==> src/rtl/svc_sram_arbiter.sv <==
// Round-robin arbiter sharing one SRAM command/read-response port among NUM_M requesters.
// Optional per-requester grant counters on port grant_cnt when SVC_SRAM_ARB_STATS_EN is defined.
module svc_sram_arbiter #(
   parameter int NUM_M           = 2,
   parameter int SRAM_ADDR_WIDTH = 15,
   parameter int SRAM_DATA_WIDTH = 16,
   parameter int META_WIDTH      = 5,
   parameter int IDX_W           = (NUM_M > 1) ? $clog2(NUM_M) : 1
) (
   input  logic                                   clk,
   input  logic                                   rst_n,
   input  logic [NUM_M-1:0]                       s_cmd_valid,
   output logic [NUM_M-1:0]                       s_cmd_ready,
   input  logic [NUM_M-1:0]                       s_cmd_wr_en,
   input  logic [NUM_M*SRAM_ADDR_WIDTH-1:0]       s_cmd_addr,
   input  logic [NUM_M*META_WIDTH-1:0]            s_cmd_meta,
   input  logic [NUM_M*SRAM_DATA_WIDTH-1:0]       s_cmd_wr_data,
   input  logic [NUM_M*(SRAM_DATA_WIDTH/8)-1:0]   s_cmd_wr_strb,
   output logic [NUM_M-1:0]                       s_rd_resp_valid,
   input  logic [NUM_M-1:0]                       s_rd_resp_ready,
   output logic [SRAM_DATA_WIDTH-1:0]             s_rd_resp_data,
   output logic [META_WIDTH-1:0]                  s_rd_resp_meta,
   output logic                                   m_sram_cmd_valid,
   input  logic                                   m_sram_cmd_ready,
   output logic                                   m_sram_cmd_wr_en,
   output logic [SRAM_ADDR_WIDTH-1:0]             m_sram_cmd_addr,
   output logic [META_WIDTH+IDX_W-1:0]            m_sram_cmd_meta,
   output logic [SRAM_DATA_WIDTH-1:0]             m_sram_cmd_wr_data,
   output logic [SRAM_DATA_WIDTH/8-1:0]           m_sram_cmd_wr_strb,
   input  logic                                   m_sram_rd_resp_valid,
   output logic                                   m_sram_rd_resp_ready,
   input  logic [SRAM_DATA_WIDTH-1:0]             m_sram_rd_resp_data,
   input  logic [META_WIDTH+IDX_W-1:0]            m_sram_rd_resp_meta
`ifdef SVC_SRAM_ARB_STATS_EN
   ,
   output logic [NUM_M*16-1:0]                    grant_cnt
`endif
);

   localparam int STRB_W = SRAM_DATA_WIDTH / 8;
   localparam int SCAN_W = IDX_W + 1;

   logic                        r_cmd_valid;
   logic                        r_cmd_wr_en;
   logic [SRAM_ADDR_WIDTH-1:0]  r_cmd_addr;
   logic [META_WIDTH+IDX_W-1:0] r_cmd_meta;
   logic [SRAM_DATA_WIDTH-1:0]  r_cmd_wr_data;
   logic [STRB_W-1:0]           r_cmd_wr_strb;
   logic [IDX_W-1:0]            r_rr_ptr;

   logic                        w_load;
   logic                        w_winner_valid;
   logic [IDX_W-1:0]            w_winner;
   logic [SCAN_W-1:0]           w_scan;
   logic [IDX_W-1:0]            w_tag;
   logic [NUM_M-1:0]            w_tag_match;

   logic [SRAM_ADDR_WIDTH-1:0]  w_addr    [NUM_M];
   logic [META_WIDTH-1:0]       w_meta    [NUM_M];
   logic [SRAM_DATA_WIDTH-1:0]  w_wr_data [NUM_M];
   logic [STRB_W-1:0]           w_wr_strb [NUM_M];

   assign w_load = !r_cmd_valid || m_sram_cmd_ready;
   assign w_tag  = m_sram_rd_resp_meta[META_WIDTH +: IDX_W];

   genvar gi;
   generate
      for (gi = 0; gi < NUM_M; gi++) begin : g_req
         assign w_addr[gi]    = s_cmd_addr[gi*SRAM_ADDR_WIDTH +: SRAM_ADDR_WIDTH];
         assign w_meta[gi]    = s_cmd_meta[gi*META_WIDTH +: META_WIDTH];
         assign w_wr_data[gi] = s_cmd_wr_data[gi*SRAM_DATA_WIDTH +: SRAM_DATA_WIDTH];
         assign w_wr_strb[gi] = s_cmd_wr_strb[gi*STRB_W +: STRB_W];

         assign s_cmd_ready[gi]     = w_load && w_winner_valid && (w_winner == IDX_W'(gi));
         assign w_tag_match[gi]     = (w_tag == IDX_W'(gi));
         assign s_rd_resp_valid[gi] = m_sram_rd_resp_valid && w_tag_match[gi];
      end
   endgenerate

   // Scan requesters starting at the round-robin pointer, wrapping modulo NUM_M.
   always_comb begin
      w_winner_valid = 1'b0;
      w_winner       = '0;
      w_scan         = '0;
      for (int k = 0; k < NUM_M; k++) begin
         w_scan = {1'b0, r_rr_ptr} + SCAN_W'(k);
         if (w_scan >= SCAN_W'(NUM_M))
            w_scan = w_scan - SCAN_W'(NUM_M);
         if (!w_winner_valid && s_cmd_valid[w_scan[IDX_W-1:0]]) begin
            w_winner_valid = 1'b1;
            w_winner       = w_scan[IDX_W-1:0];
         end
      end
   end

   always_ff @(posedge clk or negedge rst_n) begin
      if (!rst_n) begin
         r_cmd_valid   <= 1'b0;
         r_cmd_wr_en   <= 1'b0;
         r_cmd_addr    <= '0;
         r_cmd_meta    <= '0;
         r_cmd_wr_data <= '0;
         r_cmd_wr_strb <= '0;
         r_rr_ptr      <= '0;
      end else if (w_load) begin
         if (w_winner_valid) begin
            r_cmd_valid   <= 1'b1;
            r_cmd_wr_en   <= s_cmd_wr_en[w_winner];
            r_cmd_addr    <= w_addr[w_winner];
            r_cmd_meta    <= {w_winner, w_meta[w_winner]};
            r_cmd_wr_data <= w_wr_data[w_winner];
            r_cmd_wr_strb <= w_wr_strb[w_winner];
            r_rr_ptr      <= (w_winner == IDX_W'(NUM_M-1)) ? '0 : w_winner + 1'b1;
         end else begin
            r_cmd_valid <= 1'b0;
         end
      end
   end

   assign m_sram_cmd_valid   = r_cmd_valid;
   assign m_sram_cmd_wr_en   = r_cmd_wr_en;
   assign m_sram_cmd_addr    = r_cmd_addr;
   assign m_sram_cmd_meta    = r_cmd_meta;
   assign m_sram_cmd_wr_data = r_cmd_wr_data;
   assign m_sram_cmd_wr_strb = r_cmd_wr_strb;

   // A tag matching no requester is accepted and dropped so the SRAM never stalls on it.
   assign m_sram_rd_resp_ready = ~(|w_tag_match) | (|(w_tag_match & s_rd_resp_ready));
   assign s_rd_resp_data       = m_sram_rd_resp_data;
   assign s_rd_resp_meta       = m_sram_rd_resp_meta[META_WIDTH-1:0];

`ifdef SVC_SRAM_ARB_STATS_EN
   generate
      for (gi = 0; gi < NUM_M; gi++) begin : g_stats
         logic [15:0] r_grant_cnt;
         always_ff @(posedge clk or negedge rst_n) begin
            if (!rst_n)
               r_grant_cnt <= '0;
            else if (s_cmd_valid[gi] && s_cmd_ready[gi] && r_grant_cnt != 16'hFFFF)
               r_grant_cnt <= r_grant_cnt + 16'd1;
         end
         assign grant_cnt[gi*16 +: 16] = r_grant_cnt;
      end
   endgenerate
`endif

endmodule
==> config.mk <==
export PLATFORM = ihp-sg13g2
export DESIGN_NAME = svc_sram_arbiter
export DESIGN_NICKNAME = d
export VERILOG_FILES = /design/src/rtl/svc_sram_arbiter.sv
export SDC_FILE = /design/constraint.sdc
export NUM_CORES = 1
export LEC_CHECK = 0
export BUFFER_PORTS_ARGS = -buffer_cell sg13g2_buf_2
export CORE_MARGIN = 22
export CORE_UTILIZATION = 25
export DETAILED_ROUTE_END_ITERATION = 6
export GPL_TIMING_DRIVEN = 0
export PLACE_DENSITY = 0.59
export SYNTH_ARGS = -nofsm -noshare
export SYNTH_HDL_FRONTEND = slang
export SYNTH_SLANG_ARGS = --single-unit
==> constraint.sdc <==
create_clock -name clk -period 1.4 [get_ports clk]
set_input_delay 0 -clock clk [delete_from_list [all_inputs] [get_ports clk]]
set_output_delay 0 -clock clk [all_outputs]
set_load 0.02 [all_outputs]
Yosys cells after proc, flatten, opt, wreduce, memory -nomap -nowiden:

Cells that the tools add are included.

* $add $sub $neg: 4
* magnitude comparators: 6
* multiplexer cells: 26
* bitwise gates (word level): 4
* reduce and logical (&&, ||, !) cells: 11

Operators with widths (count)
* 16-bit two-way mux: 3
* 15-bit two-way mux: 3
* 5-bit two-way mux: 3
* 1-bit two-way mux: 14
* 1-bit logical AND: 6
* 1-bit by 2-bit less-than comparator with 1-bit output (second input constant): 3
* 2-bit two-way mux: 3
* 2-bit greater-or-equal comparator (second input constant): 2
* 1-bit by 1-bit adder with 2-bit output (second input constant): 1
* 2-bit bitwise AND: 1
* 1-bit by 2-bit greater-or-equal comparator with 1-bit output (second input constant): 1
* 1-bit zero test: 2
* 1-bit inverter: 2
* 1-bit inverter with 2-bit output: 1
* 2-bit AND reduction: 1
* 2-bit OR reduction: 1
* 1-bit subtractor (second input constant): 2
* 1-bit adder (second input constant): 1
* 1-bit logical OR: 1

* register bits after elaboration: 42
* input port bits: 108
* word-level logic and storage cells: 58

Logic depth before layout (Yosys ltp):

Gate-level depths: netlist of the first run.

* depth in word-level cells: 12
* depth in mapped cells: 6
* depth with buffers taken out: 3

Worst setup path after synthesis of the first run:

Ideal clock, no wire load.

* kind: reg-to-reg
* start point: reg r_cmd_valid, in the netlist m_sram_cmd_valid
* end point: reg r_cmd_meta[5], in the netlist m_sram_cmd_meta[5]
* arrival: 874 ps
* path slack: 405 ps
* stages on the path, launching flop included: 6
* path buffers: 2
* period minus slack after synthesis: 995 ps
* cells stage by stage: dfrbpq_1 nor2b_1 buf_1 buf_4 nor3_1 a21o_1

* word-level cells in the longest chain between the ends: 3

Ends and longest elaborated chain
* start: declaration: RTL line 43 `logic r_cmd_valid;`
* start signal: assignment: RTL line 98 `r_cmd_valid <= 1'b0;`
* start signal: assignment: RTL line 107 `r_cmd_valid <= 1'b1;`
* start signal: assignment: RTL line 115 `r_cmd_valid <= 1'b0;`
* 1-bit zero test: RTL line 63 `assign w_load = !r_cmd_valid || m_sram_cmd_ready;`
* 1-bit logical OR: RTL line 63
* 2-bit AND reduction (no line)
* end signal: assignment: RTL line 110 `r_cmd_meta <= {w_winner, w_meta[w_winner]};`
* end: declaration: RTL line 46 `logic [META_WIDTH+IDX_W-1:0] r_cmd_meta;`

No other way between the ends.
A chain may end at the register's enable or synchronous reset.

Worst setup path after layout of the first run:

* start point: reg r_rr_ptr
* end point: reg r_cmd_addr[5], in the netlist m_sram_cmd_addr[5]

* word-level cells in the longest chain between the ends: 12
* elaborated cells between the ends (all ways): 22

Ends and longest elaborated chain
* start: declaration: RTL line 49 `logic [IDX_W-1:0] r_rr_ptr;`
* start signal: assignment: RTL line 113 `r_rr_ptr <= (w_winner == IDX_W'(NUM_M-1)) ? '0 : w_winner + 1'b1;`
* 1-bit by 2-bit greater-or-equal comparator with 1-bit output / 1-bit subtractor (equally long branches): RTL line 87, 88
* 1-bit two-way mux: RTL line 87 `if (w_scan >= SCAN_W'(NUM_M))`
* 1-bit two-way mux (implied by the code) (2 in a row): RTL line 89 `if (!w_winner_valid && s_cmd_valid[w_scan[IDX_W-1:0]]) begin`
* 1-bit two-way mux: RTL line 89
* 1-bit zero test: RTL line 89
* 1-bit logical AND: RTL line 89
* 1-bit two-way mux: RTL line 89
* 1-bit inverter with 2-bit output (implied by the code): RTL line 109 `r_cmd_addr <= w_addr[w_winner];`
* 15-bit two-way mux (implied by the code) (3 in a row): RTL line 109
* end signal: assignment: RTL line 109
* end: declaration: RTL line 45 `logic [SRAM_ADDR_WIDTH-1:0] r_cmd_addr;`

Several ways; a longest one is shown, not always the timed one. The select of a mux whose other input is x is not followed.

==> metrics.yaml, run 1 <==
run_status:
  status: "complete, no violations"
cells_and_area:
  area_growth_pct: 68.19
  drive_above_1_share_pct: 33.21
  finalNetCount: 658
  n_antenna_cell: 0
synth:
  synth_compound_area_share_pct: 13.34
  synth-seq-cells: 42
  synth_area_sq_um: 4364
  synth-simple-area-share_pct: 26.24
  synthDistinctLibCells: 23
  synth_mux_area_share_pct: 0.4158
  synth-xor-area-share_pct: 0
  synth_comb_area_leader: "simple AND/OR/NAND/NOR gates"
  synth_nets: 386
  yosys_warnings: 1
  synth_cells: 278
  yosysSeqAreaShare_pct: 47.16
  syn_area_per_cell_sq_um: 15.70
job:
  cap_violations: 0
timing:
  hold_slack_ns: 0.04828
  fmax_ghz: 0.7568
  setup_viol: 0
  setup_tns_ns: 0
  maxSlewViolCount: 0
  slew_headroom_pct: 89.90
  drv_fanout: 0
  hold_viol: 0
  worstMarginPinSlew_ns: 0.2533
  fin_crit_sh_pct: 94.38
  fin_skew_ns: 0.003112
  fin_crit_ns: 1.321
  rsz0062_at_grt: "false"
power:
  leakagePower_nw: 656.0
  ir_drop_v: 0.004658
  power_density_nw_per_um2: 460.5
clock_network:
  cts_tree: "done"
  clk_path_buf_depth: 2
  insertion_delay_ns: 0.24
  cts_made_buffers: 9
  clock_sinks: 42
  root_buffer: "buf_4"
  postCtsHoldBufs: 71
  htreeDepth: 3
  cts_setup_buffers: 0
  ctsResizeCount: 0
  clkTransAtPathRegs_ns: 0.05
drt:
  ant_nets: 0
  drt-wirelength-per-cell_um: 33.40
  via_count: 3119
  drt_wl_total_um: 18510
  drt_iter0_markers: 168
  drt_first_pass_iters: 4
  viasPerCell: 5.630
  route.detailed.drc: 0
floorplanning:
  start_util_pct: 25.72
  die_area_sq_um: 31020
  num_io_pins: 175
  rows: 34
  die_y_um: 176.1
  die_x_um: 176.1
  coreArea_sq_um: 16960
  taps: 0
worst_setup_path:
  critPathArrivalTime_ns: 1.43
  r2r_slack_ns: 0.08
  crit_fanout: 8
  cpMaxStageDelayCell: "dfrbpq_1"
  crit_path_start_kind: "register"
  cp_data_required_time_ns: 1.51
  max_stage_delay_ns: 0.21
  cpMostUsedCell: "buf_1"
  crit_type: "reg2reg"
  crit_path_end_kind: "register"
  path_cells: "nand2b_2 > buf_2 > buf_1 > buf_8 > buf_1 > nand4_1 > nand3_1"
grt:
  antenna_found_initial: 0
  grt_max_degree: 9
  overflow: 0
  grt_pass1_vias: 3501
  metal2_usage_pct: 19.83
  grt_pass1_wl_um: 26920
  use_metal4_pct: 0.5127
  grt_use_total_pct: 8.044
  metal3_usage_pct: 12.73
  gr-max-usage-layer: "Metal2"
place:
  gp_congestion: 0.5839
  post-dp-hpwl_um: 14410
  io_buffers: 151
worst_hold_path:
  hold_class: "in2reg"
-- cell usage in the layout, fill, tap and decap left out, drive strengths merged --
master	n
a22oi	8
dfrbpq	42
a21o	2
nand2	2
nor3	1
dlygate4sd3	71
nand2b	2
o21ai	39
mux2	1
or2	1
a221oi	8
buf	254
nand4	62
nor2b	3
inv	16
and2	9
nor2	1
and3	1
nand3	31
-- metrics by stage --
step                area [sq um]  power, mW  utilization, %  setup WS (ns)  std cells
floorplan                   4364      2.303               -         0.4055        278
global placement            5734      2.665           33.80         0.4995        429
detailed placement          6017      2.718           35.47         0.1243        468
CTS                         7339      3.401           43.26        0.08871        554
global route                7339      3.538           43.26       0.001345        554
finish                      7339      3.380           43.26        0.07871        554
-- cell usage after synthesis, drive strengths merged --
master,number,share of area [%]
nand4,62,15
buf,55,11
dfrbpq,42,47
o21ai,39,8.1
nand3,31,6.4
inv,10,1.4
and2,9,1.9
a221oi,8,2.7
a22oi,8,2.0
nor2b,3,0.62
a21o,2,0.58
nand2,2,0.33
nand2b,2,0.54
and3,1,0.29
mux2,1,0.42
nor2,1,0.25
nor3,1,0.21
or2,1,0.21
-- path summary, 6_finish.rpt --
kind / from / endpoint / cells past startpoint
worst max-delay path: r_rr_ptr$_DFFE_PN0P_ / m_sram_cmd_addr[5]$_DFFE_PN0P_ / 7
worst min-delay path: s_cmd_valid[1] / m_sram_cmd_meta[5]$_DFFE_PN0P_ / 4
worst max register to register: r_rr_ptr$_DFFE_PN0P_ / m_sram_cmd_addr[5]$_DFFE_PN0P_ / 7
worst min register to register: m_sram_cmd_wr_data[0]$_DFFE_PN0P_ / m_sram_cmd_wr_data[0]$_DFFE_PN0P_ / 2
max in group asynchronous: rst_n / m_sram_cmd_meta[5]$_DFFE_PN0P_ / 3
min in group asynchronous: rst_n / m_sram_cmd_valid$_DFFE_PN0P_ / 2
-- routing by layer --
| metal | share of wire [%] | wire length, um | vias up |
|---|---|---|---|
| Metal1 | - | - | 1608 |
| Metal3 | 45 | 8313 | 69 |
| Metal4 | 3.0 | 553 | 2 |
| Metal5 | 0.0054 | 1 | - |
| Metal2 | 52 | 9637 | 1440 |
-- power breakdown --
group | switching [mW] | internal (mW) | total, mW
Combinational | 0.485 | 0.435 | 0.921
Clock | 0.311 | 0.250 | 0.562
Sequential | 0.0626 | 1.84 | 1.90
-- state kept, by name, indices dropped and copies added, names as in the netlist --
name                count
m_sram_cmd_addr        15
m_sram_cmd_meta         6
m_sram_cmd_valid        1
m_sram_cmd_wr_data     16
m_sram_cmd_wr_en        1
m_sram_cmd_wr_strb      2
r_rr_ptr                1
-- worst max-delay path, delay by kind of cell, from the launching register on --
kind,cells,cell delay [ns]
buffers and inverters,4,0.62
DFF,1,0.21
and+or+nand+nor,3,0.36
-- cells by family after synthesis --
| kind of cell | Yosys count |
|---|---|
| buf+inv | 65 |
| compound gates | 57 |
| simple gates | 113 |
| flops | 42 |
| mux | 1 |
-- final cells by class --
type / count / area (sq um)
Buffer: 55 / 500.8
Clock buffer: 9 / 130.6
Clock inverter: 6 / 32.66
Fill cell: 1069 / 9625
Inverter: 10 / 59.88
Multi-Input combinational cell: 171 / 1745
Sequential cell: 42 / 2058
Timing Repair Buffer: 261 / 2812
Power figures use the tool's default switching activity.
==> run 2, diff against run 1 <==
==> constraint.sdc (replaced) <==
create_clock -name clk -period 1.4 [get_ports clk]
set_input_delay 0.21 -clock clk [delete_from_list [all_inputs] [get_ports clk]]
set_output_delay 0.21 -clock clk [all_outputs]
set_load 0.02 [all_outputs]
==> run 2 against run 1 <==
Sequential share of layout area grew 5.2 points. Combinational power shrank 14%. Sequential power is essentially flat. Largest cell class unchanged. Largest power group unchanged. Highest routed layer is now Metal4.
==> metrics.yaml, run 2 (synthesized netlist as in run 1, its figures left out) <==
timing:
  setup_tns_ns: 0  # unchanged
  drv_fanout: 0  # unchanged
  fin_crit_sh_pct: 93.94  # -0.43 points
  maxSlewViolCount: 0  # unchanged
  slew_headroom_pct: 89.61  # -0.29 points
  fin_skew_ns: 0.003722  # +0.0006109 ns
  hold_viol: 0  # unchanged
  worstMarginPinSlew_ns: 0.2605  # +0.007188 ns
  fin_crit_ns: 1.315  # -0.006063 ns
  setup_ws_ns: 0.08477  # +0.006063 ns
  setup_viol: 0  # unchanged
  fmax_ghz: 0.7603  # +0.46%
  rsz0062_at_grt: "false"
  hold_slack_ns: 0.1500  # +0.1017 ns
worst_setup_path:
  crit_path_end_kind: "register"
  crit_path_start_kind: "register"
  crit_type: "reg2reg"
  critPathArrivalTime_ns: 1.43  # about the same
  crit_end: "m_sram_cmd_addr[5]$_DFFE_PN0P_"
  crit_start: "r_rr_ptr$_DFFE_PN0P_"
  timing.rr.end: "m_sram_cmd_addr[5]$_DFFE_PN0P_"
  cp_data_required_time_ns: 1.51  # about the same
  crit_fanout: 8  # unchanged
  r2r_start: "r_rr_ptr$_DFFE_PN0P_"
  r2r_slack_ns: 0.08  # about the same
  rr_worst_depth: 7  # unchanged
floorplanning:
  coreArea_sq_um: 16960  # unchanged
  die_area_sq_um: 31020  # unchanged
  taps: 0  # unchanged
  die_x_um: 176.1  # unchanged
  die_y_um: 176.1  # unchanged
  rows: 34  # unchanged
  start_util_pct: 25.72  # unchanged
  num_io_pins: 175  # unchanged
job:
  cap_violations: 0  # unchanged
grt:
  antenna_found_initial: 0  # unchanged
  grt_pass1_vias: 3181  # -9.1%
  grt_use_total_pct: 7.429  # -0.61 points
  grt_max_degree: 9  # unchanged
  grt_pass1_wl_um: 24680  # -8.3%
  overflow: 0  # unchanged
drt:
  route.detailed.drc: 0  # unchanged
  drt-wirelength-per-cell_um: 35.68  # +6.8%
  ant_nets: 0  # unchanged
  via_count: 2779  # -11%
  viasPerCell: 5.754  # +2.2%
  drt_wl_total_um: 17230  # -6.9%
  drt_first_pass_iters: 6  # +2
  drt_iter0_markers: 112  # -33%
cells_and_area:
  drive_above_1_share_pct: 38.72  # +5.5 points
  finalNetCount: 587  # -11%
  largest_reg_flops: 16  # unchanged
  n_antenna_cell: 0  # unchanged
  stdcell_area_sq_um: 6191  # -16%
  fin_cells: 483  # -13%
  layout_common_cells: "169 x buf_2, 71 x buf_1, 62 x nand4_1"
  final_util_pct: 36.49  # -6.8 points
  final_common_cell: "buf_2"
  area_growth_pct: 41.87
  fillers: 1157  # +8.2%
clock_network:
  clk_path_buf_depth: 2  # unchanged
  htreeDepth: 3  # unchanged
  cts_setup_buffers: 0  # unchanged
  postCtsHoldBufs: 0  # -100%
  root_buffer: "buf_4"
  clkTransAtPathRegs_ns: 0.05  # about the same
  insertion_delay_ns: 0.24  # about the same
  clock_sinks: 42  # unchanged
  cts_tree: "done"
  cts_made_buffers: 9  # unchanged
power:
  power_density_nw_per_um2: 525.5  # +14%
  leakagePower_nw: 700.2  # +6.7%
  total_power_mw: 3.253  # -3.8%
  ir_drop_v: 0.004673  # +0.31%
place:
  place_inst: 468  # unchanged
  io_buffers: 151  # unchanged
  gp_congestion: 0.5839  # unchanged
  post-dp-hpwl_um: 14410  # unchanged
  placed_area_sq_um: 6017  # unchanged
  pre_cts_slack_ns: -0.06180  # -0.1861 ns
worst_hold_path:
  hold_class: "in2reg"
run_status:
  status: "complete, no violations"
[run 2: cell types whose count changed in the layout (fill, tap and decap cells not counted), sizes merged]
| cell | delta |
|---|---|
| dlygate4sd3 | -71 |
[run 2: worst min-delay path by stage]
| stage | startpoint | to | slack (ns) | depth (start not counted) |
|---|---|---|---|---|
| final | s_cmd_addr[12] | m_sram_cmd_addr[12]$_DFFE_PN0P_ | 0.15 | 3 |
| after detailed placement | m_sram_cmd_addr[11]$_DFFE_PN0P_ | m_sram_cmd_addr[11]$_DFFE_PN0P_ | 0.29 | 2 |
| after global routing | s_cmd_addr[10] | m_sram_cmd_addr[10]$_DFFE_PN0P_ | 0.12 | 3 |
| after global placement | m_sram_cmd_addr[12]$_DFFE_PN0P_ | m_sram_cmd_addr[12]$_DFFE_PN0P_ | 0.28 | 2 |
| after floorplan | rst_n | m_sram_cmd_addr[0]$_DFFE_PN0P_ | 0.31 | 0 |
| after CTS | s_cmd_addr[10] | m_sram_cmd_addr[10]$_DFFE_PN0P_ | 0.14 | 3 |
[run 2: metal layers]
layer   vias up  GRT usage (%)  wire length (um)
Metal5        -              0                 0
Metal4        0              0               194
Metal3       34          12.34              8090
Metal2     1278          18.02              8948
Metal1     1467              -                 -
[run 2: worst max-delay path, stage by stage (launching register included)]
cell	delay [ns]
dfrbpq_1	0.21
nand2b_2	0.11
buf_2	0.10
buf_1	0.20
buf_8	0.13
buf_1	0.19
nand4_1	0.16
nand3_1	0.08
[run 2: power breakdown]
| group | internal (mW) | total [mW] | switching [mW] |
|---|---|---|---|
| logic | 0.331 | 0.794 | 0.463 |
| clock network | 0.250 | 0.564 | 0.314 |
| registers | 1.84 | 1.90 | 0.0602 |
| total | 2.42 | 3.25 | 0.837 |
[run 2: final cells by class]
| type | instances | area, sq um | share of cell area [%] |
|---|---|---|---|
| buffer | 55 | 502.6 | 8.118 |
| clock buffer | 9 | 130.6 | 2.110 |
| clock inverter | 6 | 32.66 | 0.5276 |
| inverter | 10 | 59.88 | 0.9672 |
| multi-input combinational | 171 | 1753 | 28.31 |
| sequential | 42 | 2058 | 33.24 |
| timing repair buffer | 190 | 1655 | 26.73 |
[run 2: repair_timing]
action | in CTS | in global routing
hold endpoints to repair | 0 | 0
setup endpoints to repair | 1 | 1
gates cloned | 0 | 0
gates resized for setup | 1 | 2
==> run 3, diff against run 2 <==
--- a/config.mk
+++ b/config.mk
@@ -10,7 +10,7 @@
 export CORE_UTILIZATION = 25
 export DETAILED_ROUTE_END_ITERATION = 6
 export GPL_TIMING_DRIVEN = 0
-export PLACE_DENSITY = 0.59
+export PLACE_DENSITY_LB_ADDON = 0.25
 export SYNTH_ARGS = -nofsm -noshare
 export SYNTH_HDL_FRONTEND = slang
 export SYNTH_SLANG_ARGS = --single-unit
==> run 3 against run 2 <==
Sequential share of layout area about the same. Hold slack got worse by 0.012 ns. Clock skew increased by 0.0033 ns. Fmax increased by 3.8%. Utilization about the same. Largest power group unchanged. Sequential power about the same. Die area unchanged. Critical path type is now reg2out. Clock power about the same.
==> metrics.yaml, run 3 (synthesized netlist as in run 1, its figures left out) <==
drt:
  metal2Wirelength_um: 8316  # -7.1%
  route.metal3.wl_um: 8345  # +3.2%
  drt_iter0_markers: 95  # -15%
  ant_nets: 0  # unchanged
  viasPerCell: 5.882  # +2.2%
  route.detailed.drc: 0  # unchanged
  wl_metal4_um: 207  # +6.7%
  drt-wirelength-per-cell_um: 34.95  # -2.0%
  drt_wl_total_um: 16880  # -2.0%
  drt_first_pass_iters: 4  # -2
  via_count: 2841  # +2.2%
timing:
  maxSlewViolCount: 0  # unchanged
  setup_viol: 0  # unchanged
  hold_viol: 0  # unchanged
  fin_crit_ns: 1.267  # -0.04789 ns
  fmax_ghz: 0.7891  # +3.8%
  slew_headroom_pct: 89.40  # -0.21 points
  setup_tns_ns: 0  # unchanged
  fin_crit_sh_pct: 90.52  # -3.4 points
  hold_slack_ns: 0.1376  # -0.01240 ns
  worstMarginPinSlew_ns: 0.2657  # +0.005235 ns
  fin_skew_ns: 0.007017  # +0.003294 ns
  drv_fanout: 0  # unchanged
  rsz0062_at_grt: "false"
  setup_ws_ns: 0.1327  # +0.04789 ns
floorplanning:
  die_y_um: 176.1  # unchanged
  num_io_pins: 175  # unchanged
  start_util_pct: 25.72  # unchanged
  taps: 0  # unchanged
  die_x_um: 176.1  # unchanged
  die_area_sq_um: 31020  # unchanged
  coreArea_sq_um: 16960  # unchanged
  rows: 34  # unchanged
power:
  sequentialPowerShare_pct: 58.4  # about the same
  leakagePower_nw: 694.8  # -0.78%
  combPwrFrac_pct: 24.3  # about the same
  power_frac_clock_pct: 17.3  # about the same
  ir_drop_v: 0.003530  # -24%
  swShare_pct: 25.51  # -0.21 points
  p_switching_mw: 0.8277  # -1.1%
  p_int_mw: 2.416  # about the same
  power_density_nw_per_um2: 523.9  # -0.29%
place:
  io_buffers: 151  # unchanged
  gp_congestion: 0.5983  # +2.5%
  pre_cts_slack_ns: -0.08937  # -0.02757 ns
  post-dp-hpwl_um: 14010  # -2.8%
  place_inst: 468  # unchanged
clock_network:
  cts_made_buffers: 9  # unchanged
  root_buffer: "buf_4"
  cts_setup_buffers: 0  # unchanged
  clk_path_buf_depth: 2  # unchanged
  insertion_delay_ns: 0.24  # about the same
  postCtsHoldBufs: 0  # unchanged
  cts_tree: "done"
  clkTransAtPathRegs_ns: 0.05  # about the same
  htreeDepth: 3  # unchanged
  clock_sinks: 42  # unchanged
cells_and_area:
  final_common_cell: "buf_2"
  fillers: 1169  # +1.0%
  finalNetCount: 587  # unchanged
  largest_reg_flops: 16  # unchanged
  final_util_pct: 36.50  # about the same
  layout_common_cells: "170 x buf_2, 70 x buf_1, 62 x nand4_1"
  n_antenna_cell: 0  # unchanged
  drive_above_1_share_pct: 38.92  # +0.21 points
  fin_cells: 483  # unchanged
  area_growth_pct: 41.91  # about the same
grt:
  grt_use_total_pct: 7.340  # -0.089 points
  grt_pass1_wl_um: 24350  # -1.3%
  grt_max_degree: 9  # unchanged
  grt_pass1_vias: 3127  # -1.7%
  overflow: 0  # unchanged
  antenna_found_initial: 0  # unchanged
worst_hold_path:
  hold_class: "in2reg"
worst_setup_path:
  crit_path_start_kind: "register"
  critPathArrivalTime_ns: 1.06  # -0.37 ns
  cp_data_required_time_ns: 1.19  # -0.32 ns
  crit_fanout: 8  # unchanged
  crit_type: "reg2out"
  crit_path_end_kind: "primary output"
job:
  cap_violations: 0  # unchanged
run_status:
  status: "complete, no violations"
-- run 3: changes by cell type in the layout (fill, tap and decap cells not counted) --
| cell | before | now |
|---|---|---|
| buf_1 | 71 | 70 |
| buf_2 | 169 | 170 |
-- run 3: power by group through the flow --
stage	Sequential, mW	Clock [mW]	Combinational (mW)
after detailed placement	1.92	0	0.796
after global placement	1.91	0	0.759
after CTS	1.90	0.590	0.799
final	1.90	0.561	0.787
after global routing	1.91	0.636	0.863
after floorplan	2.02	0	0.288
-- run 3: worst paths after layout --
check	start	depth (start not counted)	end	slack [ns]
max reg2reg	r_rr_ptr$_DFFE_PN0P_	7	m_sram_cmd_addr[1]$_DFFE_PN0P_	0.19
max	m_sram_cmd_valid$_DFFE_PN0P_	6	s_cmd_ready[1]	0.13
min reg2reg	m_sram_cmd_wr_data[0]$_DFFE_PN0P_	2	m_sram_cmd_wr_data[0]$_DFFE_PN0P_	0.30
min	s_cmd_addr[13]	3	m_sram_cmd_addr[13]$_DFFE_PN0P_	0.14
max in group asynchronous	rst_n	3	m_sram_cmd_addr[11]$_DFFE_PN0P_	0.67
min in group asynchronous	rst_n	2	m_sram_cmd_wr_data[9]$_DFFE_PN0P_	0.28
-- run 3: through the flow --
step | area, sq um | power, mW
after floorplan | 4364 | 2.303
after detailed placement | 6017 | 2.713
final | 6193 | 3.244
after global routing | 6193 | 3.409
after global placement | 5734 | 2.671
after CTS | 6182 | 3.286
-- run 3: repair_timing --
| item | 4_1_cts | 5_1_grt |
|---|---|---|
| endpoints found under the setup margin | 1 | 4 |
| resized for setup | 1 | 3 |
| cloned | 0 | 0 |
-- run 3: critical path, cell delays in order (launching register included) --
cell and delay (ns):
dfrbpq_1 0.20, nor2b_1 0.10, buf_2 0.10, buf_4 0.11, buf_2 0.14, nor3_2 0.06
buf_2 0.11
-- run 3: layout make-up --
cell class | instances | area, sq um | area share [%]
clock buffers | 9 | 130.6 | 2.110
inverters | 10 | 59.88 | 0.9669
flip-flops and latches | 42 | 2058 | 33.23
multi-input cells | 171 | 1753 | 28.30
clock inverters | 6 | 32.66 | 0.5274
repair buffers | 190 | 1657 | 26.75
plain buffers | 55 | 502.6 | 8.116
-- run 3: metal layers --
layer	track usage [%]	vias up	share of wire, %
Metal5	0	-	0.083
Metal4	0.02930	2	1.2
Metal3	12.86	64	49
Metal2	16.90	1309	49
Metal1	-	1466	-
